## src/rtl/dmem_arbiter_pkg.sv

```systemverilog
// ---------------------------------------------------------------------------
// dmem_arbiter_pkg
// Shared definitions for the data-memory arbiter: FSM state encoding, data
// width and burst counter width.
// ---------------------------------------------------------------------------
package dmem_arbiter_pkg;

   localparam int DATA_W = 16;
   localparam int CNT_W  = 4;   // burst counter, holds BURST_MAX up to 15

   typedef enum logic [1:0] {
      IDLE = 2'd0,
      OWN0 = 2'd1,
      OWN1 = 2'd2
   } arb_state_t;

endpackage : dmem_arbiter_pkg

```

## src/rtl/dmem_arbiter_rd_return.sv

```systemverilog
// ---------------------------------------------------------------------------
// dmem_arbiter_rd_return
// Per-requester read-return register. Captures memory read data on a granted
// read and raises a one-cycle valid strobe on the following cycle. The data
// register holds its value until the next captured read.
//
// Ports:
//   clk      in   system clock
//   reset    in   synchronous active-high reset
//   capture  in   granted read this cycle
//   din      in   memory read data (combinational from memory)
//   rdata    out  registered read data
//   rvalid   out  one-cycle strobe, cycle after a granted read
// ---------------------------------------------------------------------------
module dmem_arbiter_rd_return
   import dmem_arbiter_pkg::*;
(
   input  logic              clk,
   input  logic              reset,
   input  logic              capture,
   input  logic [DATA_W-1:0] din,
   output logic [DATA_W-1:0] rdata,
   output logic              rvalid
);

   always_ff @(posedge clk) begin
      if (reset) begin
         rdata  <= '0;
         rvalid <= 1'b0;
      end else begin
         rvalid <= capture;
         if (capture) begin
            rdata <= din;
         end
      end
   end

endmodule : dmem_arbiter_rd_return

```

## src/rtl/dmem_arbiter.sv

```systemverilog
// ---------------------------------------------------------------------------
// dmem_arbiter
// Shares a single-port 16-bit data memory between requester 0 (CPU load/store)
// and requester 1 (debug/DMA loader). One access is granted per cycle.
// Ownership is round-robin with a bounded burst: the owner keeps the memory
// while it requests, but hands over after BURST_MAX grants if the other side
// is waiting.
//
// Handshake: a requester raises mx_req with mx_we/mx_addr/mx_wdata stable and
// holds them until mx_gnt is seen high in the same cycle; each cycle with
// mx_gnt high is one completed transfer. Holding mx_req across consecutive
// grants streams back-to-back transfers, with new we/addr/wdata presented
// after each granted cycle. Read data returns on mx_rdata with mx_rvalid high
// for exactly one cycle, the cycle after the granted read.
//
// Ports:
//   clk, reset                  clock, synchronous active-high reset
//   m0_req/we/addr/wdata        requester 0 access request
//   m0_gnt                      requester 0 access performed this cycle
//   m0_rdata/m0_rvalid          requester 0 read return
//   m1_*                        same for requester 1
//   mem_write_en/read_en        memory strobes
//   mem_addr/mem_wdata          memory address and write data
//   mem_rdata                   memory read data (combinational)
// ---------------------------------------------------------------------------
module dmem_arbiter
   import dmem_arbiter_pkg::*;
#(
   parameter int BURST_MAX = 4
) (
   input  logic              clk,
   input  logic              reset,
   input  logic              m0_req,
   input  logic              m0_we,
   input  logic [DATA_W-1:0] m0_addr,
   input  logic [DATA_W-1:0] m0_wdata,
   output logic              m0_gnt,
   output logic [DATA_W-1:0] m0_rdata,
   output logic              m0_rvalid,
   input  logic              m1_req,
   input  logic              m1_we,
   input  logic [DATA_W-1:0] m1_addr,
   input  logic [DATA_W-1:0] m1_wdata,
   output logic              m1_gnt,
   output logic [DATA_W-1:0] m1_rdata,
   output logic              m1_rvalid,
   output logic              mem_write_en,
   output logic              mem_read_en,
   output logic [DATA_W-1:0] mem_addr,
   output logic [DATA_W-1:0] mem_wdata,
   input  logic [DATA_W-1:0] mem_rdata
);

   localparam logic [CNT_W:0] BURST_LIM = (CNT_W+1)'(BURST_MAX);

   arb_state_t       state, state_nxt;
   logic [CNT_W-1:0] burst_cnt, burst_cnt_nxt;
   logic             last_owner, last_owner_nxt;

   logic             gnt_any;
   logic [CNT_W:0]   cnt_inc;
   logic             burst_done;

   // Grants are suppressed while reset is high so nothing reaches memory.
   assign m0_gnt  = !reset && (state == OWN0) && m0_req;
   assign m1_gnt  = !reset && (state == OWN1) && m1_req;
   assign gnt_any = m0_gnt || m1_gnt;

   // Count including this cycle's grant; burst_done means the owner has used
   // its full burst once this grant completes.
   assign cnt_inc    = {1'b0, burst_cnt} + {{CNT_W{1'b0}}, 1'b1};
   assign burst_done = gnt_any && (cnt_inc >= BURST_LIM);

   // ---- state register --------------------------------------------------
   always_ff @(posedge clk) begin
      if (reset) begin
         state      <= IDLE;
         burst_cnt  <= '0;
         last_owner <= 1'b1;
      end else begin
         state      <= state_nxt;
         burst_cnt  <= burst_cnt_nxt;
         last_owner <= last_owner_nxt;
      end
   end

   // ---- next-state logic ------------------------------------------------
   always_comb begin
      state_nxt      = state;
      burst_cnt_nxt  = burst_cnt;
      last_owner_nxt = last_owner;

      // Saturating count of grants by the current owner.
      if (gnt_any) begin
         burst_cnt_nxt = (cnt_inc >= BURST_LIM) ? BURST_LIM[CNT_W-1:0]
                                                : cnt_inc[CNT_W-1:0];
      end

      case (state)
         IDLE: begin
            burst_cnt_nxt = '0;
            if (m0_req && m1_req) begin
               // Tie goes to whoever did not own the memory last.
               state_nxt = last_owner ? OWN0 : OWN1;
            end else if (m0_req) begin
               state_nxt = OWN0;
            end else if (m1_req) begin
               state_nxt = OWN1;
            end
         end
         OWN0: begin
            if (m1_req && (!m0_req || burst_done)) begin
               state_nxt      = OWN1;
               burst_cnt_nxt  = '0;
               last_owner_nxt = 1'b0;
            end else if (!m0_req && !m1_req) begin
               state_nxt      = IDLE;
               burst_cnt_nxt  = '0;
               last_owner_nxt = 1'b0;
            end
         end
         OWN1: begin
            if (m0_req && (!m1_req || burst_done)) begin
               state_nxt      = OWN0;
               burst_cnt_nxt  = '0;
               last_owner_nxt = 1'b1;
            end else if (!m1_req && !m0_req) begin
               state_nxt      = IDLE;
               burst_cnt_nxt  = '0;
               last_owner_nxt = 1'b1;
            end
         end
         default: begin
            state_nxt     = IDLE;
            burst_cnt_nxt = '0;
         end
      endcase
   end

   // ---- output logic: memory port mux -----------------------------------
   always_comb begin
      mem_write_en = 1'b0;
      mem_read_en  = 1'b0;
      mem_addr     = '0;
      mem_wdata    = '0;
      if (m0_gnt) begin
         mem_write_en = m0_we;
         mem_read_en  = !m0_we;
         mem_addr     = m0_addr;
         mem_wdata    = m0_wdata;
      end else if (m1_gnt) begin
         mem_write_en = m1_we;
         mem_read_en  = !m1_we;
         mem_addr     = m1_addr;
         mem_wdata    = m1_wdata;
      end
   end

   // ---- read return -----------------------------------------------------
   dmem_arbiter_rd_return u_rd0 (
      .clk     (clk),
      .reset   (reset),
      .capture (m0_gnt && !m0_we),
      .din     (mem_rdata),
      .rdata   (m0_rdata),
      .rvalid  (m0_rvalid)
   );

   dmem_arbiter_rd_return u_rd1 (
      .clk     (clk),
      .reset   (reset),
      .capture (m1_gnt && !m1_we),
      .din     (mem_rdata),
      .rdata   (m1_rdata),
      .rvalid  (m1_rvalid)
   );

endmodule : dmem_arbiter

```

## config.mk

```make
export PLATFORM = asap7
export DESIGN_NAME = dmem_arbiter
export DESIGN_NICKNAME = d
export VERILOG_FILES = /design/src/rtl/dmem_arbiter_pkg.sv /design/src/rtl/dmem_arbiter_rd_return.sv /design/src/rtl/dmem_arbiter.sv
export SDC_FILE = /design/constraint.sdc
export NUM_CORES = 1
export LEC_CHECK = 0
export ABC_CLOCK_PERIOD_IN_PS = 360
export BUFFER_PORTS_ARGS = -buffer_cell BUFx2_ASAP7_75t_R
export CAP_MARGIN = 20
export CORE_MARGIN = 1.2
export CORE_UTILIZATION = 45
export CORNER = TC
export CTS_CLUSTER_DIAMETER = 20
export DETAILED_ROUTE_END_ITERATION = 8
export PLACE_DENSITY = 0.81
export RECOVER_POWER = 25
export SETUP_SLACK_MARGIN = 20.0
export SYNTH_ARGS = -nofsm -noshare
export SYNTH_HDL_FRONTEND = slang
export SYNTH_HIERARCHICAL = 1
export SYNTH_MINIMUM_KEEP_SIZE = 0
export SYNTH_SLANG_ARGS = --single-unit
```

## constraint.sdc

```tcl
# times in ps, capacitances in fF
create_clock -name clk -period 360 [get_ports clk]
set_input_delay 72 -clock clk [delete_from_list [all_inputs] [get_ports clk]]
set_output_delay 72 -clock clk [all_outputs]
set_load 0.5 [all_outputs]
```

==> results.md, run 1 <==
* Total congestion overflow at 0
* Slew Viols, Final at 0
* Ys Warns at 34
* Clk slew on worst S/H paths at 38 ps
* Fmax at 2985 MHz
* Min Tclk post-route at 335.0 ps
* Worst EP required at 288 ps
* Vias in the first global route at 2960
* Drt pass-1 iters at 4
* RR Startpoint: state[0]
* Worst Tran Pin Value at 94.23 ps
* Commonest non-fill, non-tap cell in the layout: BUFx2
* Placement Rows at 31
* Final hold vios at 0
* CP endpoint kind: output pin
* First-pass GRT wire length at 1417 um
* Seq/Total Area, Yosys at 0.3593
* Worst IR Drop VDD at 1.366 mV
* Tcrit/Tclk final at 0.9305
* Layout Nets at 521
* Placer Congestion at 0.5708
* Slew headroom at 0.7055
* Buf/Inv on CP at 3
* CTS Buf Count at 5
* Drt total wl at 925 um
* Leak at 0.05066 uW
* Synth Cell Area at 33.27 um^2
* Most used cell, CP: BUFx2
* Status: finished clean
* Final setup viols at 0
* Share of cells above drive strength 1 at 0.6115
* Post-DP HPWL at 750 um
* Fin util at 0.6541
* Max incr delay on CP at 67 ps
* Avg WL per Cell at 1.861 um
* Crit. Startpoint: state[0]
* Avg Synthesized Cell Area at 0.1197 um^2
* Area delta synth->final at 40.40%
* Vias per cell at 6.171
* Critical Path AT at 263 ps
* CP Cell Sequence: BUFx2 -> BUFx6f -> AND4x2 -> AND2x4 -> OR2x2 -> BUFx2
* Async SR Flop Fraction at 0
* Gate Count Post-Synth at 278
* Synthesized Nets at 364
* RSZ-0062 raised after global routing: yes
* Maximum capacitance violations at 0
* HP Start: mem_rdata[11]
* Vias after detailed routing at 3067
* Die width at 11.00 um
* Reg2Reg Setup Slack at 79 ps
* CP startpoint kind: register
* DR WL M4 at 165 um
* CTS tree: done
* CTS root buf: BUFx2
* CORE AREA at 71.41 um^2
* Setup TNS at 0 ps
* Largest net degree at the start of global routing at 36
* Initial Util at 0.4659
* Synth unique cells at 26
* M3 WL post-DR at 404 um
* Most frequent cells in the layout: 162 x BUFx2, 41 x INVx1, 41 x DFFHQNx1
* Skew final at 4.994 ps
* Ports at 156
* Wl on M2 at 308 um
* Multi-input logic area at 17.39 um^2
* # diodes at 0
* Worst-path maximum fanout at 6
* GR Util All Layers at 0.08902
* PD cells at 5749 mW/mm^2
* I/O Buffers at 155
* ANT nets after route at 0
* DR iter-0 viols at 122
* Crit path max-delay family: simple AND/OR/NAND/NOR gates
* Clk sink count at 41
* Crit path max-delay cell type: DFFHQNx1
* HP Class: primary input to register
* Worst skew pair latency at 53 ps
* Die area at 121.0 um^2
* Die height at 11.00 um
* Fill cell count at 405
* H-tree depth at 2
* Register Area at 11.96 um^2
* Critical Setup Path Class: register to output pin
* Clock Path Buffers at 2
* Post-route DRC at 0
* Number of synthesized register bits at 41
* Top_reg_cell synth: DFFHQNx1
==> routing by layer <==
layer  vias up  GRT usage  part of all wire
M6           0          0                 0
M5           2    0.03337             0.051
M1        1253          -                 -
M7           -          0                 0
M2        1500     0.1711              0.33
M3         255     0.1590              0.44
M4          57    0.07758              0.18
==> stage by stage <==
| stage | power [uW] | hold slack, ps | cells | setup slack, ps | area [um^2] |
|---|---|---|---|---|---|
| after global routing | 276.1 | 49.59 | 497 | 14.75 | 46.71 |
| final | 268.5 | 53.50 | 497 | 25.01 | 46.71 |
| after global placement | 199.1 | 63.97 | 481 | 36.17 | 44.86 |
| after CTS | 265.6 | 52.30 | 489 | 20.20 | 45.72 |
| after floorplan | 175.1 | 60.67 | 278 | 80.54 | 33.27 |
| after detailed placement | 199.6 | 64.57 | 481 | 31.73 | 44.86 |
==> registers in the layout (all words and copies together) (netlist names) <==
register	cells
state	2
u_rd1/rdata	16
burst_cnt	4
u_rd1/rvalid	1
last_owner	1
u_rd0/rdata	16
u_rd0/rvalid	1
==> power breakdown <==
| group | internal [uW] | switching (uW) |
|---|---|---|
| Clock | 27.0 | 43.4 |
| Combinational | 32.8 | 25.3 |
| Sequential | 138 | 2.31 |
| Total | 197 | 71.0 |
==> worst register-to-register path: cells and delay by family, from the launching register on <==
kind	cells	stage delay (ps)
simple gates	3	118
flops	1	67
buf+inv	2	64
compound gates	1	21
==> area by class of cell <==
class | instances | share of cell area
clock buffers | 6 | 0.01217
well taps | 62 | 0.03870
inverters | 46 | 0.04526
repair buffers | 168 | 0.2731
multi-input cells | 172 | 0.3723
clock inverters | 1 | 0.001561
flip-flops and latches | 41 | 0.2559
tie cells | 1 | 0.0009363
==> path summary, 6_finish.rpt <==
path	end	cells past startpoint
worst max-delay path	mem_read_en	6
worst min-delay path	u_rd1/rdata[11]	3
worst max register to register	u_rd0/rdata[2]	6
worst min register to register	burst_cnt[0]	2
==> cell families after synthesis <==
| kind of cell | count (synthesis) | share of synthesized area |
|---|---|---|
| AOI/OAI and AO/OA | 82 | 0.2721 |
| xor gates and xnor gates | 1 | 0.004820 |
| buffers and inverters | 65 | 0.1253 |
| DFF | 41 | 0.3593 |
| other | 1 | 0.001315 |
| and+or+nand+nor | 88 | 0.2371 |
==> timing repair <==
item | 4_1_cts | 5_1_grt
hold buffers | 0 | 0
setup buffers | 1 | 6
pin swaps | 0 | 1
endpoints found under the setup margin | 34 | 34
gates resized for setup | 2 | 7
cloned | 0 | 2
==> Yosys cell counts, drive strengths merged (2+ instances only) <==
| cell type | count | area, um^2 |
|---|---|---|
| OR3 | 4 | 0.3499 |
| OA21 | 37 | 3.776 |
| INV | 46 | 2.100 |
| AND2 | 38 | 3.324 |
| BUF | 19 | 2.070 |
| AOI21 | 3 | 0.3499 |
| OA211 | 4 | 0.4666 |
| AO32 | 34 | 3.966 |
| NOR2 | 35 | 3.062 |
| AND4 | 3 | 0.3062 |
| AO21 | 2 | 0.1750 |
| NAND2 | 2 | 0.1750 |
| DFFHQN | 41 | 11.96 |
| AND3 | 4 | 0.4666 |
Note: power is estimated with default switching activity, not from simulation.
==> run 2: changes to the inputs <==
CELL_PAD_IN_SITES_DETAIL_PLACEMENT = 1   (was unset)
CELL_PAD_IN_SITES_GLOBAL_PLACEMENT = 1   (was unset)
CORE_UTILIZATION = 33   (was 45)
PLACE_DENSITY = unset   (was 0.81)
PLACE_DENSITY_LB_ADDON = 0.1   (was unset)
==> results.md, run 2 (synthesized netlist as in run 1, its figures left out) <==
* Worst-path maximum fanout at 22
* Buf/Inv on CP at 3
* Worst IR Drop VDD at 1.965 mV
* Drt total wl at 977 um
* Critical Path AT at 266 ps
* Slew Viols, Final at 0
* First-pass GRT wire length at 1510 um
* Post-route DRC at 0
* Critical Setup Path Class: register to output pin
* Final hold vios at 0
* Die width at 12.44 um
* Cell area after layout at 46.52 um^2
* DR iter-0 viols at 65
* Die height at 12.44 um
* ANT nets after route at 0
* Slew headroom at 0.6869
* CTS root buf: BUFx2
* Ports at 156
* Max incr delay on CP at 72 ps
* Area delta synth->final at 39.83%
* Initial Util at 0.3426
* Largest net degree at the start of global routing at 36
* CP startpoint kind: register
* Crit path max-delay family: flip-flops
* Layout Nets at 517
* CP Depth at 5
* Post-DP HPWL at 792.6 um
* Cell area after placement at 45.10 um^2
* CTS Buf Count at 5
* Status: finished clean
* Worst skew pair latency at 54 ps
* Avg WL per Cell at 1.938 um
* Leak at 0.04961 uW
* Worst Tran Pin Value at 100.2 ps
* Most frequent cells in the layout: 160 x BUFx2, 41 x INVx1, 40 x DFFHQNx1
* CORE AREA at 97.10 um^2
* Clk sink count at 41
* Non-Filler Instances at 504
* Vias in the first global route at 3135
* H-tree depth at 2
* CP Cell Sequence: INVx3 -> AND4x1 -> BUFx6f -> AO32x1 -> BUFx2
* Tcrit/Tclk final at 0.9402
* Maximum capacitance violations at 0
* Worst EP required at 288 ps
* Placer Congestion at 0.5602
* Commonest non-fill, non-tap cell in the layout: BUFx2
* PD cells at 5897 mW/mm^2
* Setup TNS at 0 ps
* Share of cells above drive strength 1 at 0.6088
* Vias per cell at 6.060
* CP endpoint kind: output pin
* Regs by FF count: u_rd0/rdata: 16 flops, u_rd1/rdata: 16 flops, burst_cnt: 4 flops
* I/O Buffers at 155
* Skew final at 5.457 ps
* Hold WS at 49.35 ps
* Vias after detailed routing at 3054
* Placed Cells at 491
* Drt pass-1 iters at 4
* GR Util All Layers at 0.07588
* Fin util at 0.4791
* HP Class: primary input to register
* Total congestion overflow at 0
* Min Tclk post-route at 338.5 ps
* Clock Path Buffers at 2
* Placement Rows at 36
* RSZ-0062 raised after global routing: yes
* # diodes at 0
* Fmax at 2955 MHz
* CTS tree: done
* Clk slew on worst S/H paths at 43 ps
* Die area at 154.8 um^2
* Hold depth at 3
* CTS Hold Bufs at 0
* Crit path max-delay cell type: DFFHQNx2
* Final setup viols at 0
* Worst Reg2Reg Path Length in Cells at 6
## run 2: worst paths after layout
path / startpoint / to / slack (ps)
max: state[0] / mem_addr[0] / 22
min: mem_rdata[6] / u_rd1/rdata[6] / 49
max reg2reg: state[0] / u_rd0/rdata[13] / 81
min reg2reg: burst_cnt[2] / burst_cnt[2] / 64
## run 2: per-stage QoR
stage	worst slack [ps]	total power (uW)
after global routing	9.435	284.3
after global placement	44.85	199.4
after detailed placement	41.08	199.8
after CTS	20.13	275.3
after floorplan	80.54	175.1
final	21.55	274.4
## run 2: where the power goes
part	leakage, uW	internal, uW	switching (uW)	total [uW]
Sequential	0.00905	138	2.44	140
Clock	0.000912	32.6	46.0	78.6
Combinational	0.0396	31.0	24.7	55.7
Total	0.0496	201	73.1	274
## run 2: what timing repair did
action                                  4_1_cts  5_1_grt
pin swaps                                     0        1
setup buffers                                 2        2
resized for setup                             3        7
endpoints found under the setup margin       34       34
gates cloned                                  0        1
## run 2: cell type report
class,count,area [um^2]
clock buffers,7,0.6853
clock inverters,1,0.1021
inverters,46,2.114
tie cells,1,0.04374
fillers,744,50.58
well taps,72,2.100
multi-input cells,172,17.22
flip-flops and latches,41,11.97
repair buffers,164,12.29
## run 2: worst reg2reg max path, delay by kind of cell (launching register included)
family,cells,stage delay [ps]
DFF,1,72
AOI/OAI and AO/OA,1,21
buffers and inverters,2,63
and+or+nand+nor,3,113
## run 2: routing by layer
metal	vias up	track usage	wire (um)
M1	1246	-	-
M2	1465	0.1368	310
M3	252	0.1404	418
M4	91	0.05267	147
M5	0	0.04701	101
M6	0	0	0
M7	-	0	0
==> run 3: changes to the inputs <==
ABC_CLOCK_PERIOD_IN_PS = 280   (was 360)
CORE_UTILIZATION = 29   (was 33)
clock period = 280 ps   (was 360 ps; I/O delays follow)
==> results.md, run 3 (synthesized netlist as in run 1, its figures left out) <==
* Status: finished, violations left
* Violated checks: setup timing
* Skew final at 2.811 ps
* Area delta synth->final at 48.25%
* Worst-path maximum fanout at 6
* Worst skew pair latency at 57 ps
* Fmax at 3135 MHz
* Slew Viols, Final at 0
* CP startpoint kind: register
* I/O Buffers at 155
* Drt total wl at 1078 um
* Clock Path Buffers at 2
* Final Total Pwr at 399.0 uW
* Cell area after layout at 49.32 um^2
* Commonest non-fill, non-tap cell in the layout: BUFx2
* Final hold vios at 0
* Total congestion overflow at 0
* PD cells at 8089 mW/mm^2
* Regs by FF count: u_rd0/rdata: 16 flops, u_rd1/rdata: 16 flops, burst_cnt: 4 flops
* Share of cells above drive strength 1 at 0.6211
* Max incr delay on CP at 69 ps
* Post-DP HPWL at 819.6 um
* CORE AREA at 112.0 um^2
* Most frequent cells in the layout: 124 x BUFx2, 42 x BUFx3, 41 x INVx1
* Worst IR Drop VDD at 3.371 mV
* Final setup viols at 36
* Leak at 0.05599 uW
* Buf/Inv on CP at 3
* DR iter-0 viols at 53
* Fin util at 0.4403
* Initial Util at 0.2970
* Min Tclk post-route at 319.0 ps
* Maximum capacitance violations at 0
* Post-route DRC at 0
* CTS root buf: BUFx4
* CTS Hold Bufs at 0
* Dpl ws at 4.790 ps
* Worst EP required at 224 ps
* Final setup margin at -38.96 ps
* Fill cell count at 821
* Drt pass-1 iters at 4
* Non-Filler Instances at 524
* Die height at 13.11 um
* Ports at 156
* Cell area after placement at 46.16 um^2
* Vias after detailed routing at 3131
* Avg WL per Cell at 2.057 um
* Crit path max-delay cell type: DFFHQNx2
* Largest net degree at the start of global routing at 35
* CTS Buf Count at 5
* HP Class: primary input to register
* Multi-input logic area at 17.50 um^2
* # diodes at 0
* Slew headroom at 0.7464
* Register Area at 11.97 um^2
* Placed Cells at 505
* Worst Tran Pin Value at 81.16 ps
* Vias in the first global route at 3325
* Critical Setup Path Class: register to output pin
* ANT nets after route at 0
* Clk slew on worst S/H paths at 27 ps
* GR Util All Layers at 0.07435
* Layout Nets at 531
* Placement Rows at 39
* Clk sink count at 41
* Placer Congestion at 0.5415
* CP Cell Sequence: INVx3 -> AND4x2 -> BUFx6f -> AO32x1 -> BUFx3
* RSZ-0062 raised after global routing: yes
* CTS tree: done
* Vias per cell at 5.975
* Die width at 13.11 um
* H-tree depth at 2
* CP endpoint kind: output pin
* First-pass GRT wire length at 1683 um
* Tcrit/Tclk final at 1.139
* Critical Path AT at 263 ps
* Crit path max-delay family: flip-flops
* Die area at 171.9 um^2
==> run 3: routing by layer <==
metal / up-vias / track usage / routed length [um]
M4: 85 / 0.05493 / 151
M5: 0 / 0.03683 / 76
M3: 225 / 0.1326 / 458
M7: - / 0 / 0
M2: 1544 / 0.1442 / 392
M1: 1277 / - / -
M6: 0 / 0 / 0
==> run 3: worst paths after layout <==
check	cells past startpoint	end	start	slack, ps
max	5	mem_addr[13]	state[0]	-39
min reg2reg	1	burst_cnt[2]	burst_cnt[2]	64
min	3	u_rd0/rdata[0]	mem_rdata[0]	37
max reg2reg	7	u_rd0/rdata[6]	state[0]	31
==> run 3: timing repair <==
item	4_1_cts	5_1_grt
resized for setup	42	8
gates cloned	6	0
setup buffers	4	1
pin swaps	20	13
endpoints found under the setup margin	36	41
==> run 3: tightest hold or removal path: stages <==
cell and delay, ps:
BUFx2 15, AND2x2 18, OA21x2 22
==> run 3: area by class of cell <==
class / count / area share
tap: 78 / 0.04611
multi-input combinational: 173 / 0.3547
inverter: 46 / 0.04286
tie: 1 / 0.0008868
sequential: 41 / 0.2427
clock inverter: 1 / 0.001478
clock buffer: 7 / 0.02158
timing repair buffer: 177 / 0.2897
==> run 3: through the flow <==
stage	TNS [ps]	hold WS (ps)
2_1_floorplan	0	60.67
3_5_place_dp	0	63.34
4_1_cts	-1293	36.52
5_1_grt	-1568	34.03
3_3_place_gp	0	64.93
6_report	-1254	36.58
==> run 3: report_power, final <==
part / internal, uW / total (uW) / switching (uW)
logic: 45.8 / 79.8 / 34.0
clock network: 75.8 / 139 / 62.8
registers: 177 / 181 / 3.08
total: 299 / 399 / 99.9
